## src/rtl/cpu_run_controller.sv

```systemverilog
// Run/halt sequencer for the single-cycle core.
// Holds the core idle for a boot window after reset, then gates the PC and
// write enables according to ECALL halt and debug halt/resume/step requests.
// Also keeps a cycle counter (cycles outside BOOT) and a retired-instruction counter.
module cpu_run_controller #(
  parameter int BOOT_CYCLES = 4,
  parameter int CNT_W       = 32
) (
  input  logic             clk,
  input  logic             reset,
  input  logic             Halt,
  input  logic             DbgHaltReq,
  input  logic             DbgRunReq,
  input  logic             DbgStepReq,
  output logic             PCEn,
  output logic             WrEn,
  output logic             Halted,
  output logic [1:0]       State,
  output logic [CNT_W-1:0] CycleCnt,
  output logic [CNT_W-1:0] InstRet
);

  // A zero-length boot window would never let the counter match, so clamp to 1.
  localparam int BOOT_N = (BOOT_CYCLES < 1) ? 1 : BOOT_CYCLES;
  localparam int BOOT_W = (BOOT_N > 1) ? $clog2(BOOT_N) : 1;
  localparam logic [BOOT_W-1:0] BOOT_LAST = BOOT_W'(BOOT_N - 1);

  localparam logic [1:0] ST_BOOT   = 2'b00;
  localparam logic [1:0] ST_RUN    = 2'b01;
  localparam logic [1:0] ST_STEP   = 2'b10;
  localparam logic [1:0] ST_HALTED = 2'b11;

  logic [1:0]        state_q;
  logic [1:0]        state_d;
  logic [BOOT_W-1:0] boot_cnt_q;
  logic [CNT_W-1:0]  cycle_cnt_q;
  logic [CNT_W-1:0]  inst_ret_q;
  logic              active;

  // Counters wrap silently; no saturation or overflow flag.
  function automatic logic [CNT_W-1:0] wrap_inc(input logic [CNT_W-1:0] x);
    return x + {{(CNT_W-1){1'b0}}, 1'b1};
  endfunction

  // An instruction executes (and retires) only in RUN/STEP when it is not the ECALL.
  assign active   = ((state_q == ST_RUN) || (state_q == ST_STEP)) && !Halt;
  assign PCEn     = active;
  assign WrEn     = active;
  assign Halted   = (state_q == ST_HALTED);
  assign State    = state_q;
  assign CycleCnt = cycle_cnt_q;
  assign InstRet  = inst_ret_q;

  // Next-state selection; debug requests only matter in RUN (halt) and HALTED.
  always_comb begin
    state_d = state_q;
    case (state_q)
      ST_BOOT: begin
        if (boot_cnt_q == BOOT_LAST) state_d = ST_RUN;
      end
      ST_RUN: begin
        // ECALL halts without retiring; debug halt retires the current instruction first.
        if (Halt || DbgHaltReq) state_d = ST_HALTED;
      end
      ST_STEP: begin
        state_d = ST_HALTED;
      end
      default: begin
        // ECALL halt is terminal; halt beats step, step beats run.
        if (Halt || DbgHaltReq) state_d = ST_HALTED;
        else if (DbgStepReq)    state_d = ST_STEP;
        else if (DbgRunReq)     state_d = ST_RUN;
      end
    endcase
  end

  // State, boot window counter and the two performance counters.
  always_ff @(posedge clk) begin
    if (reset) begin
      state_q     <= ST_BOOT;
      boot_cnt_q  <= '0;
      cycle_cnt_q <= '0;
      inst_ret_q  <= '0;
    end else begin
      state_q <= state_d;
      if (state_q == ST_BOOT && boot_cnt_q != BOOT_LAST)
        boot_cnt_q <= boot_cnt_q + {{(BOOT_W-1){1'b0}}, 1'b1};
      if (state_q != ST_BOOT)
        cycle_cnt_q <= wrap_inc(cycle_cnt_q);
      if (active)
        inst_ret_q <= wrap_inc(inst_ret_q);
    end
  end

endmodule

```

## config.mk

```make
export PLATFORM = ihp-sg13g2
export DESIGN_NAME = cpu_run_controller
export DESIGN_NICKNAME = d
export VERILOG_FILES = /design/src/rtl/cpu_run_controller.sv
export SDC_FILE = /design/constraint.sdc
export NUM_CORES = 1
export LEC_CHECK = 0
export ABC_AREA = 0
export BUFFER_PORTS_ARGS = -buffer_cell sg13g2_buf_4
export CORE_MARGIN = 22
export CORE_UTILIZATION = 45
export DETAILED_ROUTE_END_ITERATION = 6
export PLACE_DENSITY_LB_ADDON = 0.08
export SLEW_MARGIN = 40
export SYNTH_ARGS = -nofsm -noshare
export SYNTH_HDL_FRONTEND = slang
export SYNTH_SLANG_ARGS = --single-unit
```

## constraint.sdc

```tcl
create_clock -name clk -period 1.4 [get_ports clk]
set_input_delay 0.42 -clock clk [delete_from_list [all_inputs] [get_ports clk]]
set_output_delay 0.42 -clock clk [all_outputs]
set_load 0.01 [all_outputs]
```

# Yosys cells after proc, flatten, opt, wreduce, memory -nomap -nowiden
# Index checks and enable logic that the tools add are counted.
# word_totals
output_inout_bits,69
word_cells,29
ff_bits,68
# classes
reduce_logical,9
addsub,3
n_eq_ne,7
n_mux,6
# op_table
operator,count
$add A32 B1 Y32 const B,2
$mux W2,5
$eq A2 B2 Y1 const B,3
$pmux W2 S3,1
$reduce_bool A5 Y1,1
$ne A2 B2 Y1 const B,2
$reduce_and A3 Y1,1
$add A2 B1 Y2 const B,1
$eq A2 B1 Y1 const B,1
$logic_and A1 B1 Y1,2
$logic_not A2 Y1,1
$logic_or A1 B1 Y1,2
$ne A2 B1 Y1 const B,1
$reduce_bool A2 Y1,1
$logic_not A1 Y1,1

# Depth between registers and ports, before layout
# Gate-level depths: netlist (run 1).
# depth
ltp_word,4
mapped_depth,6
mapped_depth_nobuf,5

# Worst setup path before layout (run 1)
# Ideal clock, no wire load.
# synth_path
kind,flip-flop to flip-flop
startpoint,reg state_q[0] (netlist: State[0])
endpoint,reg cycle_cnt_q[17] (netlist: CycleCnt[17])
path_slack_ns,0.047
setup_ns,0.122
period_less_slack_ns,1.353
stages_incl_launch_ff,6
required_time_ns,1.278
t_arrival_ns,1.231
path_cell_list,dfrbpq_1 > nor2_2 > nor4_2 > nand4_1 > nor3_2 > mux2_1
# synth_via
elab_chain_cells,1
# synth_lines
item,line,text
from (decl),33,logic [1:0] state_q;
from (signal assigned),85,state_q <= state_d;
$reduce_bool A2 Y1,88,if (state_q != ST_BOOT)
to (signal assigned),89,cycle_cnt_q <= wrap_inc(cycle_cnt_q);
to (decl),36,logic [CNT_W-1:0] cycle_cnt_q;
# Every way passes these cells.
# A chain may end at the register's enable or synchronous reset.

# Final worst setup path (run 1)
# layout_path
startpoint,reg state_q[0] (netlist: State[0])
endpoint,out PCEn
# layout_via
elab_chain_cells,3
elab_cells_between_ends,4
classes_between,eq/ne: 2; reduce/logical: 2
# layout_lines
item,line,text
$eq A2 B1 Y1 or $eq A2 B2 Y1 (tied branches),46,assign active = ((state_q == ST_RUN) || (state_q == ST_STEP)) && !Halt;
$logic_or A1 B1 Y1 *,46,
$logic_and A1 B1 Y1 *,46,
to (decl),15,"output logic PCEn,"
# Mark *: on every way between the ends. The rest lies on a longest branch, timed or not.

==> results of run 1 <==
[worst max-delay path, stage by stage, from the launching register on]
cell and delay (ns):
dfrbpq_2 0.21, xnor2_1 0.14, nor2_2 0.10, buf_4 0.12
[flip-flops by register name, indices dropped and copies added (netlist names)]
register	flops
boot_cnt_q	2
CycleCnt	32
State	2
InstRet	32
[layout make-up]
| cell class | instances | area [µm²] | share of cell area (%) |
|---|---|---|---|
| clock buffer | 17 | 391.9 | 4.569 |
| sequential | 68 | 3335 | 38.88 |
| inverter | 11 | 59.88 | 0.6981 |
| tie | 68 | 493.5 | 5.754 |
| multi-input combinational | 263 | 2736 | 31.90 |
| clock inverter | 12 | 65.32 | 0.7616 |
| timing repair buffer | 128 | 1495 | 17.43 |
[worst min path at each step]
stage | from | endpoint | slack [ns] | depth (start not counted)
3_5_place_dp | boot_cnt_q[1]$_SDFFE_PP0P_ | boot_cnt_q[1]$_SDFFE_PP0P_ | 0.30 | 2
5_1_grt | DbgStepReq | State[0]$_SDFFE_PP0P_ | 0.24 | 2
6_report | DbgStepReq | State[0]$_SDFFE_PP0P_ | 0.26 | 2
4_1_cts | DbgStepReq | State[0]$_SDFFE_PP0P_ | 0.24 | 2
3_3_place_gp | boot_cnt_q[1]$_SDFFE_PP0P_ | boot_cnt_q[1]$_SDFFE_PP0P_ | 0.29 | 2
2_1_floorplan | boot_cnt_q[1]$_SDFFE_PP0P_ | boot_cnt_q[1]$_SDFFE_PP0P_ | 0.28 | 2
[power by group through the flow]
| stage | registers [W] | logic, W | clock network (W) |
|---|---|---|---|
| 3_3_place_gp | 0.00276 | 0.000237 | 0 |
| 6_report | 0.00273 | 0.000260 | 0.00143 |
| 4_1_cts | 0.00273 | 0.000258 | 0.00148 |
| 3_5_place_dp | 0.00276 | 0.000240 | 0 |
| 5_1_grt | 0.00274 | 0.000286 | 0.00156 |
| 2_1_floorplan | 0.00277 | 0.000115 | 0 |
[through the flow]
stage	instance area [µm²]	instances	total power [W]	setup slack, ns
global route	8577	567	0.004585	-0.01182
finish	8577	567	0.004427	0.09561
detailed placement	8007	528	0.003000	0.004669
CTS	8482	558	0.004469	0.02286
floorplan	6722	426	0.002882	0.04699
global placement	8000	527	0.002996	0.03897
[repair_timing]
| item | in CTS | in global routing |
|---|---|---|
| setup buffers | 1 | 9 |
| gates resized for setup | 1 | 4 |
| setup endpoints to repair | 2 | 22 |
| pin swaps | 1 | 9 |
[cells by family after synthesis]
group / after synthesis / synth area share [%]
xor+xnor: 45 / 10.47
flops: 68 / 53.42
buf+inv: 27 / 2.822
mux: 2 / 0.5819
simple gates: 180 / 27.26
compound gates: 36 / 5.324
other cells: 1 / 0.1164
[routing by layer]
metal,wire length (µm),GRT usage (%),vias to the layer above
Metal5,0,0,-
Metal4,212,0,0
Metal3,4907,9.470,39
Metal2,6511,17.01,1259
Metal1,-,-,1624
[placed cells by master, fill, tap and decap left out, types with 2 or more instances in the layout]
cell	netlist	routed
mux2_1	2	2
and3_1	5	5
xnor2_1	15	15
a21oi_1	15	15
nand4_1	17	17
buf_4	0	77
nor2_2	1	2
or3_1	12	12
tiehi	1	68
nand2_2	2	2
nand2_1	24	24
o21ai_1	20	20
nor2b_1	6	6
or4_1	6	6
and2_1	10	10
nor4_2	2	3
nor3_2	2	2
nand3_1	21	21
buf_2	0	8
and4_1	6	6
buf_8	0	16
inv_1	11	23
buf_1	16	44
nor2_1	55	54
dfrbpq_2	0	2
xor2_1	30	30
dfrbpq_1	68	66
or2_1	3	3
nor3_1	5	5
==> impl_metrics.csv, run 1 <==
group,metric,value,unit
timing,slew_headroom,92.68,%
logic_synthesis,syn_area_per_cell,17.37,µm²
pwr,power_frac_clock,32.4,%
logic_synthesis,yosysWarnings,1,
die,tap_cells,0,
pwr,pwr_density_cell,516.1,nW/µm²
routing,wl_per_cell,20.51,µm
routing,vias,2922,
worst_setup_path,critPathCapture,"PCEn",
routing,drt_iter0_markers,113,
die,start_util,46.76,%
clock_tree,cts_buffer_depth,2,
finish,area_growth,37.53,%
logic_synthesis,ys_ff_latch,68,
pwr,p_sw_share,16.34,%
timing,fmax,766.6,MHz
finish,layout-drive-gt1-share,19.75,%
worst_hold_path,hold_class,"in -> reg",
finish,diodes,0,
worst_setup_path,arrival,0.88,ns
placement,post-dp-hpwl,9124,µm
logic_synthesis,synth_area_leaders,"dfrbpq_1 53%, xor2_1 7.0%, nor2_1 6.4%",
grt,grt_start_max_net_pins,17,
pwr,p_leak,345.0,nW
worst_setup_path,required,0.98,ns
logic_synthesis,ys_top_cells_by_count,"68 x dfrbpq_1, 55 x nor2_1, 30 x xor2_1, 24 x nand2_1, 21 x nand3_1",
routing,drc_errors,0,
grt,antenna_found_initial,0,
worst_setup_path,critPathKind,"reg -> out",
die,core,13340,µm²
die,io_pins,75,
grt,grt_pass1_wl,19130,µm
routing,finalWirelength,11630,µm
timing,fin_hold_ws,0.2594,ns
clock_tree,cts_sinks,68,
pwr,internal-power,0.003703,W
timing,slew_violations,0,
logic_synthesis,synth_top_area_share,53.42,%
worst_setup_path,regToRegSetupSlack,0.11,ns
placement,globalplace.congestion,0.5077,
routing,via_per_inst,5.153,
timing,min_period,1.304,ns
clock_tree,root_buffer,"buf_4",
logic_synthesis,syn_area,6236,µm²
routing,ant_nets,0,
clock_tree,h-tree-depth,4,
worst_setup_path,reg2reg_to,"CycleCnt[17]$_SDFFE_PP0P_",
logic_synthesis,synth_most_common_cell,"dfrbpq_1",
finish,finish.utilization,64.31,%
die,fp.dieW,161.7,µm
grt,grt_overflow,0,
timing,setup_tns,0,ns
grt,grt_pass1_vias,3008,
finish,fill_cells,698,
pwr,pwr-share-comb,5.9,%
logic_synthesis,netlist_instances,359,
worst_setup_path,crit_start,"State[0]$_SDFFE_PP0P_",
clock_tree,clock_latency,0.32,ns
timing,drv_fanout,1,
worst_setup_path,crit_path_end_kind,"primary output",
worst_setup_path,cp-start-kind,"register",
pwr,p_sw,0.0007233,W
status,status,"finished with violations",
die,die_area,26150,µm²
timing,worst_pin_slew,0.1836,ns
clock_tree,cts.clk_slew.worst_paths,0.03,ns
pwr,ir_drop,7677,µV
worst_setup_path,critPathMaxFanout,5,
timing,period_share,93.17,%
timing,setup_viol,0,
status,failed_checks,"fanout limit",
job,drv_cap,0,
placement,portBuffers,74,
logic_synthesis,synth_cell_types,28,
finish,layout.nets,563,
timing,finalHoldViolations,0,
logic_synthesis,yosys.area.top_type,"dfrbpq_1",
die,die_h,161.7,µm
timing,fin_skew,0.004455,ns
pwr,p_seq_share,61.7,%
worst_setup_path,r2r-start,"CycleCnt[8]$_SDFFE_PP0P_",
grt,track_usage,6.392,%
worst_setup_path,reg2reg_depth,6,
routing,dr.pass1.iters,4,
die,rows,30,
clock_tree,cts_buffers,17,
logic_synthesis,yosysSeqAreaShare,53.42,%
clock_tree,cts_tree,"built",
clock_tree,cts_hold_buffers,0,
logic_synthesis,synth_ff_type,"dfrbpq_1",
(Power assumes the default switching activity.)
==> run 2, diff against run 1 <==
--- a/config.mk
+++ b/config.mk
@@ -11,5 +11,5 @@
 export CORE_UTILIZATION = 45
 export DETAILED_ROUTE_END_ITERATION = 6
-export PLACE_DENSITY_LB_ADDON = 0.08
+export PLACE_DENSITY = 0.73
 export SLEW_MARGIN = 40
 export SYNTH_ARGS = -nofsm -noshare
==> constraint.sdc (replaced) <==
create_clock -name clk -period 1.4 [get_ports clk]
set_input_delay 0.07 -clock clk [delete_from_list [all_inputs] [get_ports clk]]
set_output_delay 0.07 -clock clk [all_outputs]
set_load 0.01 [all_outputs]
==> impl_metrics.csv, run 2 (same netlist as run 1, synthesis figures left out) <==
group,metric,value,unit
status,status,"finished with violations",
status,failed_checks,"fanout limit",
timing,slew_violations,0,
timing,worst_pin_slew,0.2765,ns
finish,layout-drive-gt1-share,20.15,%
placement,globalplace.congestion,0.5086,
grt,grt_start_max_net_pins,17,
finish,diodes,0,
finish,regArea,3337,µm²
pwr,p_leak,352.3,nW
worst_setup_path,crit_start,"InstRet[3]$_SDFFE_PP0P_",
timing,min_period,1.300,ns
grt,track_usage,6.294,%
timing,fmax,769.2,MHz
finish,fill_cells,687,
die,core,13340,µm²
pwr,ir_drop,5978,µV
grt,grtUsagemetal2,16.81,%
grt,grt_overflow,0,
finish,area_growth,36.34,%
timing,fin_hold_ws,0.02110,ns
finish,finish.utilization,63.76,%
clock_tree,h-tree-depth,4,
clock_tree,root_buffer,"buf_4",
grt,use_metal4,0,%
routing,ant_nets,0,
clock_tree,cts_tree,"built",
job,drv_cap,0,
clock_tree,cts_sinks,68,
die,start_util,46.76,%
finish,layout_common_cells,"78 x buf_4, 68 x tiehi, 65 x dfrbpq_1",
routing,drt_iter0_markers,144,
pwr,pwr_density_cell,519.1,nW/µm²
grt,antenna_found_initial,0,
worst_setup_path,crit_path_end_kind,"register",
routing,dr.pass1.iters,5,
grt,grt_busiest_layer,"Metal2",
worst_setup_path,arrival,1.50,ns
routing,wl_per_cell,21.36,µm
placement,portBuffers,74,
routing,finalWirelength,11770,µm
routing,via_per_inst,5.272,
worst_setup_path,cp-start-kind,"register",
finish,layout.nets,547,
clock_tree,cts_buffer_depth,2,
clock_tree,clock_latency,0.32,ns
worst_setup_path,critPathMaxFanout,8,
worst_setup_path,r2r-start,"InstRet[3]$_SDFFE_PP0P_",
die,die_h,161.7,µm
routing,drc_errors,0,
placement,post-dp-hpwl,9342,µm
grt,gr-usage-metal3,9.269,%
grt,grt_pass1_vias,2989,
timing,setup_tns,0,ns
timing,fin_skew,0.003163,ns
die,io_pins,75,
worst_setup_path,required,1.60,ns
finish,final_common_cell,"buf_4",
pwr,p_seq_share,62.1,%
worst_setup_path,critPathKind,"reg -> reg",
finish,stdcell_area,8502,µm²
timing,period_share,92.86,%
timing,finalHoldViolations,0,
worst_hold_path,hold_class,"in -> reg",
die,tap_cells,0,
routing,vias,2905,
pwr,p_sw_share,16.42,%
grt,grt_pass1_wl,18880,µm
finish,multi_input_area,2732,µm²
worst_hold_path,hold_path.startpoint,"Halt",
timing,setup_viol,0,
pwr,internal-power,0.003689,W
pwr,power_frac_clock,32.6,%
die,die_area,26150,µm²
die,fp.dieW,161.7,µm
timing,drv_fanout,1,
die,rows,30,
timing,slew_headroom,88.97,%
clock_tree,cts.clk_slew.worst_paths,0.03,ns
placement,placed_cell_area,7931,µm²
pwr,pwr-share-comb,5.3,%
clock_tree,cts_buffers,17,
pwr,p_sw,0.0007247,W
## run 2: cell types whose count changed in the layout (fill, tap and decap cells not counted), sizes merged
cell	change
dlygate4sd3	+3
buf	-19
## run 2: worst paths after layout
check / to / slack (ns) / cells past startpoint
worst max-delay path: InstRet[25]$_SDFFE_PP0P_ / 0.1 / 7
worst max register to register: InstRet[25]$_SDFFE_PP0P_ / 0.1 / 7
worst min register to register: boot_cnt_q[1]$_SDFFE_PP0P_ / 0.31 / 2
worst min-delay path: State[1]$_SDFFE_PP0P_ / 0.02 / 3
## run 2: final cells by class
class	instances	share of cell area, %
Clock inverter	12	0.7682
Inverter	11	0.7042
Sequential cell	68	39.24
Multi-Input combinational cell	263	32.14
Clock buffer	17	4.609
Timing Repair Buffer	112	16.73
Tie cell	68	5.805
## run 2: repair_timing
action / in CTS / in global routing
endpoints found under the setup margin: 0 / 19
setup buffers: 0 / 3
hold buffers: 3 / 0
endpoints found under the hold margin: 8 / 0
resized for setup: 0 / 9
## run 2: per-layer routing
| layer | up-vias | share of wire, % | wire length (µm) |
|---|---|---|---|
| Metal1 | 1587 | - | - |
| Metal4 | 0 | 1.1 | 126 |
| Metal2 | 1288 | 58 | 6876 |
| Metal3 | 30 | 41 | 4769 |
| Metal5 | - | 0 | 0 |
## run 2: power groups by stage
stage / Clock, W / Combinational (W) / Sequential [W]
floorplan: 0 / 0.000115 / 0.00277
global placement: 0 / 0.000223 / 0.00276
detailed placement: 0 / 0.000226 / 0.00277
CTS: 0.00147 / 0.000233 / 0.00274
global route: 0.00155 / 0.000256 / 0.00275
finish: 0.00144 / 0.000232 / 0.00274
## run 2: metrics by stage
step                worst slack, ns  cells  total power [W]
finish                      0.09990    551         0.004414
detailed placement          0.03657    516         0.002994
CTS                         0.02097    548         0.004440
global route              -0.003838    551         0.004551
floorplan                   0.04699    426         0.002882
global placement            0.09484    516         0.002988
## run 2: worst max-delay path: stages, from the launching register on
cell and delay, ns:
dfrbpq_1 0.21, nand4_1 0.13, buf_2 0.11, nor4_2 0.20, buf_4 0.18, nand4_1 0.15
xor2_1 0.14, nor2_1 0.06
==> run 3, diff against run 2 <==
Settings changed: BUFFER_PORTS_ARGS -buffer_cell sg13g2_buf_4 to -buffer_cell sg13g2_buf_2.
==> impl_metrics.csv, run 3 (same netlist as run 1, synthesis figures left out) <==
group,metric,value,unit
pwr,p_seq_share,62.3,%
pwr,ir_drop,7018,µV
worst_hold_path,hold_class,"in -> reg",
timing,drv_fanout,1,
routing,dr.pass1.iters,4,
grt,grt_pass1_wl,19070,µm
pwr,internal-power,0.003673,W
placement,portBuffers,74,
worst_setup_path,crit_slowest_cell,"dfrbpq_1",
placement,globalplace.congestion,0.5075,
timing,period_share,93.48,%
placement,post-dp-hpwl,9375,µm
die,die_area,26150,µm²
finish,multi_input_area,2722,µm²
routing,drt_iter0_markers,125,
worst_setup_path,regToRegSetupSlack,0.09,ns
finish,layout-drive-gt1-share,18.20,%
finish,final_common_cell,"buf_2",
die,tap_cells,0,
pwr,pwr-share-comb,5.0,%
routing,drc_errors,0,
timing,fin_skew,0.003645,ns
timing,rsz0062_at_grt,"false",
grt,gr-usage-metal3,9.309,%
timing,worst_pin_slew,0.2393,ns
pwr,p_leak,363.5,nW
routing,wl_per_cell,21.43,µm
clock_tree,h-tree-depth,4,
die,rows,30,
clock_tree,clock_latency,0.33,ns
worst_setup_path,cp-start-kind,"register",
timing,slew_violations,0,
job,drv_cap,0,
die,io_pins,75,
worst_setup_path,required,1.60,ns
routing,ant_nets,0,
timing,setup_tns,0,ns
routing,via_per_inst,5.195,
pwr,pwr_density_cell,544.5,nW/µm²
worst_setup_path,slowest_delay,0.22,ns
worst_setup_path,cp.buffers_inverters,1,
grt,grt_start_max_net_pins,17,
clock_tree,cts_buffers,17,
clock_tree,cts_sinks,68,
placement,placed_cell_area,7526,µm²
status,status,"finished with violations",
finish,regArea,3333,µm²
grt,track_usage,6.408,%
worst_setup_path,critPathKind,"reg -> reg",
timing,fmax,764.1,MHz
grt,grt_overflow,0,
clock_tree,cts_buffer_depth,2,
pwr,power_frac_clock,32.7,%
die,core,13340,µm²
finish,diodes,0,
clock_tree,cts_tree,"built",
grt,grtUsagemetal2,17.29,%
routing,vias,2883,
die,fp.dieW,161.7,µm
finish,area_growth,29.59,%
status,failed_checks,"fanout limit",
grt,grt_pass1_vias,2989,
finish,stdcell_area,8081,µm²
grt,grt_busiest_layer,"Metal2",
worst_setup_path,crit_path_end_kind,"register",
worst_setup_path,crit_family,"simple AND/OR/NAND/NOR gates",
timing,slew_headroom,90.46,%
pwr,p_sw_share,16.53,%
die,start_util,46.76,%
routing,finalWirelength,11890,µm
clock_tree,root_buffer,"buf_4",
finish,fill_cells,729,
worst_setup_path,critPathMaxFanout,6,
timing,finalHoldViolations,0,
finish,layout_common_cells,"76 x buf_2, 68 x tiehi, 67 x dfrbpq_1",
timing,min_period,1.309,ns
timing,setup_viol,0,
grt,antenna_found_initial,0,
finish,layout.nets,551,
clock_tree,cts.clk_slew.worst_paths,0.03,ns
worst_setup_path,critical_path.cell_chain,"xnor2_1 -> nor4_2 -> buf_2 -> nand3_1 -> or3_1 -> a21oi_1",
die,die_h,161.7,µm
pwr,p_sw,0.0007273,W
worst_setup_path,arrival,1.51,ns
grt,use_metal4,0,%
## run 3: tightest hold or removal path, stage by stage
cell and delay, ns:
buf_2 0.09, nor3_2 0.06, buf_1 0.07, xnor2_1 0.07
nor2_1 0.03
## run 3: timing repair
item / in CTS / in global routing
gates resized for setup: 0 / 1
endpoints found under the setup margin: 0 / 13
setup buffers: 0 / 4
endpoints found under the hold margin: 4 / 0
hold buffers: 4 / 0
## run 3: through the flow
step	worst slack, ns	total power [W]	hold WS [ns]	cells	utilization [%]
floorplan	0.04699	0.002882	0.1565	426	-
global placement	0.1423	0.002959	0.2308	518	56.44
detailed placement	0.06880	0.002968	0.2414	518	56.44
CTS	0.05756	0.004422	0.03900	551	60.35
global route	0.003532	0.004546	0.09743	555	60.60
finish	0.09127	0.004400	0.09547	555	60.60
## run 3: power groups by stage
stage / Combinational (W) / Sequential (W) / Clock [W]
after floorplan: 0.000115 / 0.00277 / 0
after global placement: 0.000196 / 0.00276 / 0
after detailed placement: 0.000201 / 0.00277 / 0
after CTS: 0.000213 / 0.00274 / 0.00147
after global routing: 0.000244 / 0.00274 / 0.00156
final: 0.000219 / 0.00274 / 0.00144
## run 3: per-layer routing
metal / up-vias / wire (µm)
Metal2: 1261 / 6972
Metal4: 0 / 114
Metal5: - / 0
Metal3: 26 / 4807
Metal1: 1596 / -
## run 3: final cells by class
class | instances | area share [%]
clock inverters | 12 | 0.8083
inverters | 11 | 0.7409
flip-flops and latches | 68 | 41.24
tie cells | 68 | 6.107
multi-input cells | 263 | 33.68
repair buffers | 116 | 12.57
clock buffers | 17 | 4.850
## run 3: worst paths after layout
kind / start / cells past startpoint / to
max reg2reg: State[1]$_SDFFE_PP0P_ / 6 / InstRet[28]$_SDFFE_PP0P_
min reg2reg: boot_cnt_q[1]$_SDFFE_PP0P_ / 2 / boot_cnt_q[1]$_SDFFE_PP0P_
min: Halt / 5 / InstRet[4]$_SDFFE_PP0P_
max: State[1]$_SDFFE_PP0P_ / 6 / InstRet[28]$_SDFFE_PP0P_
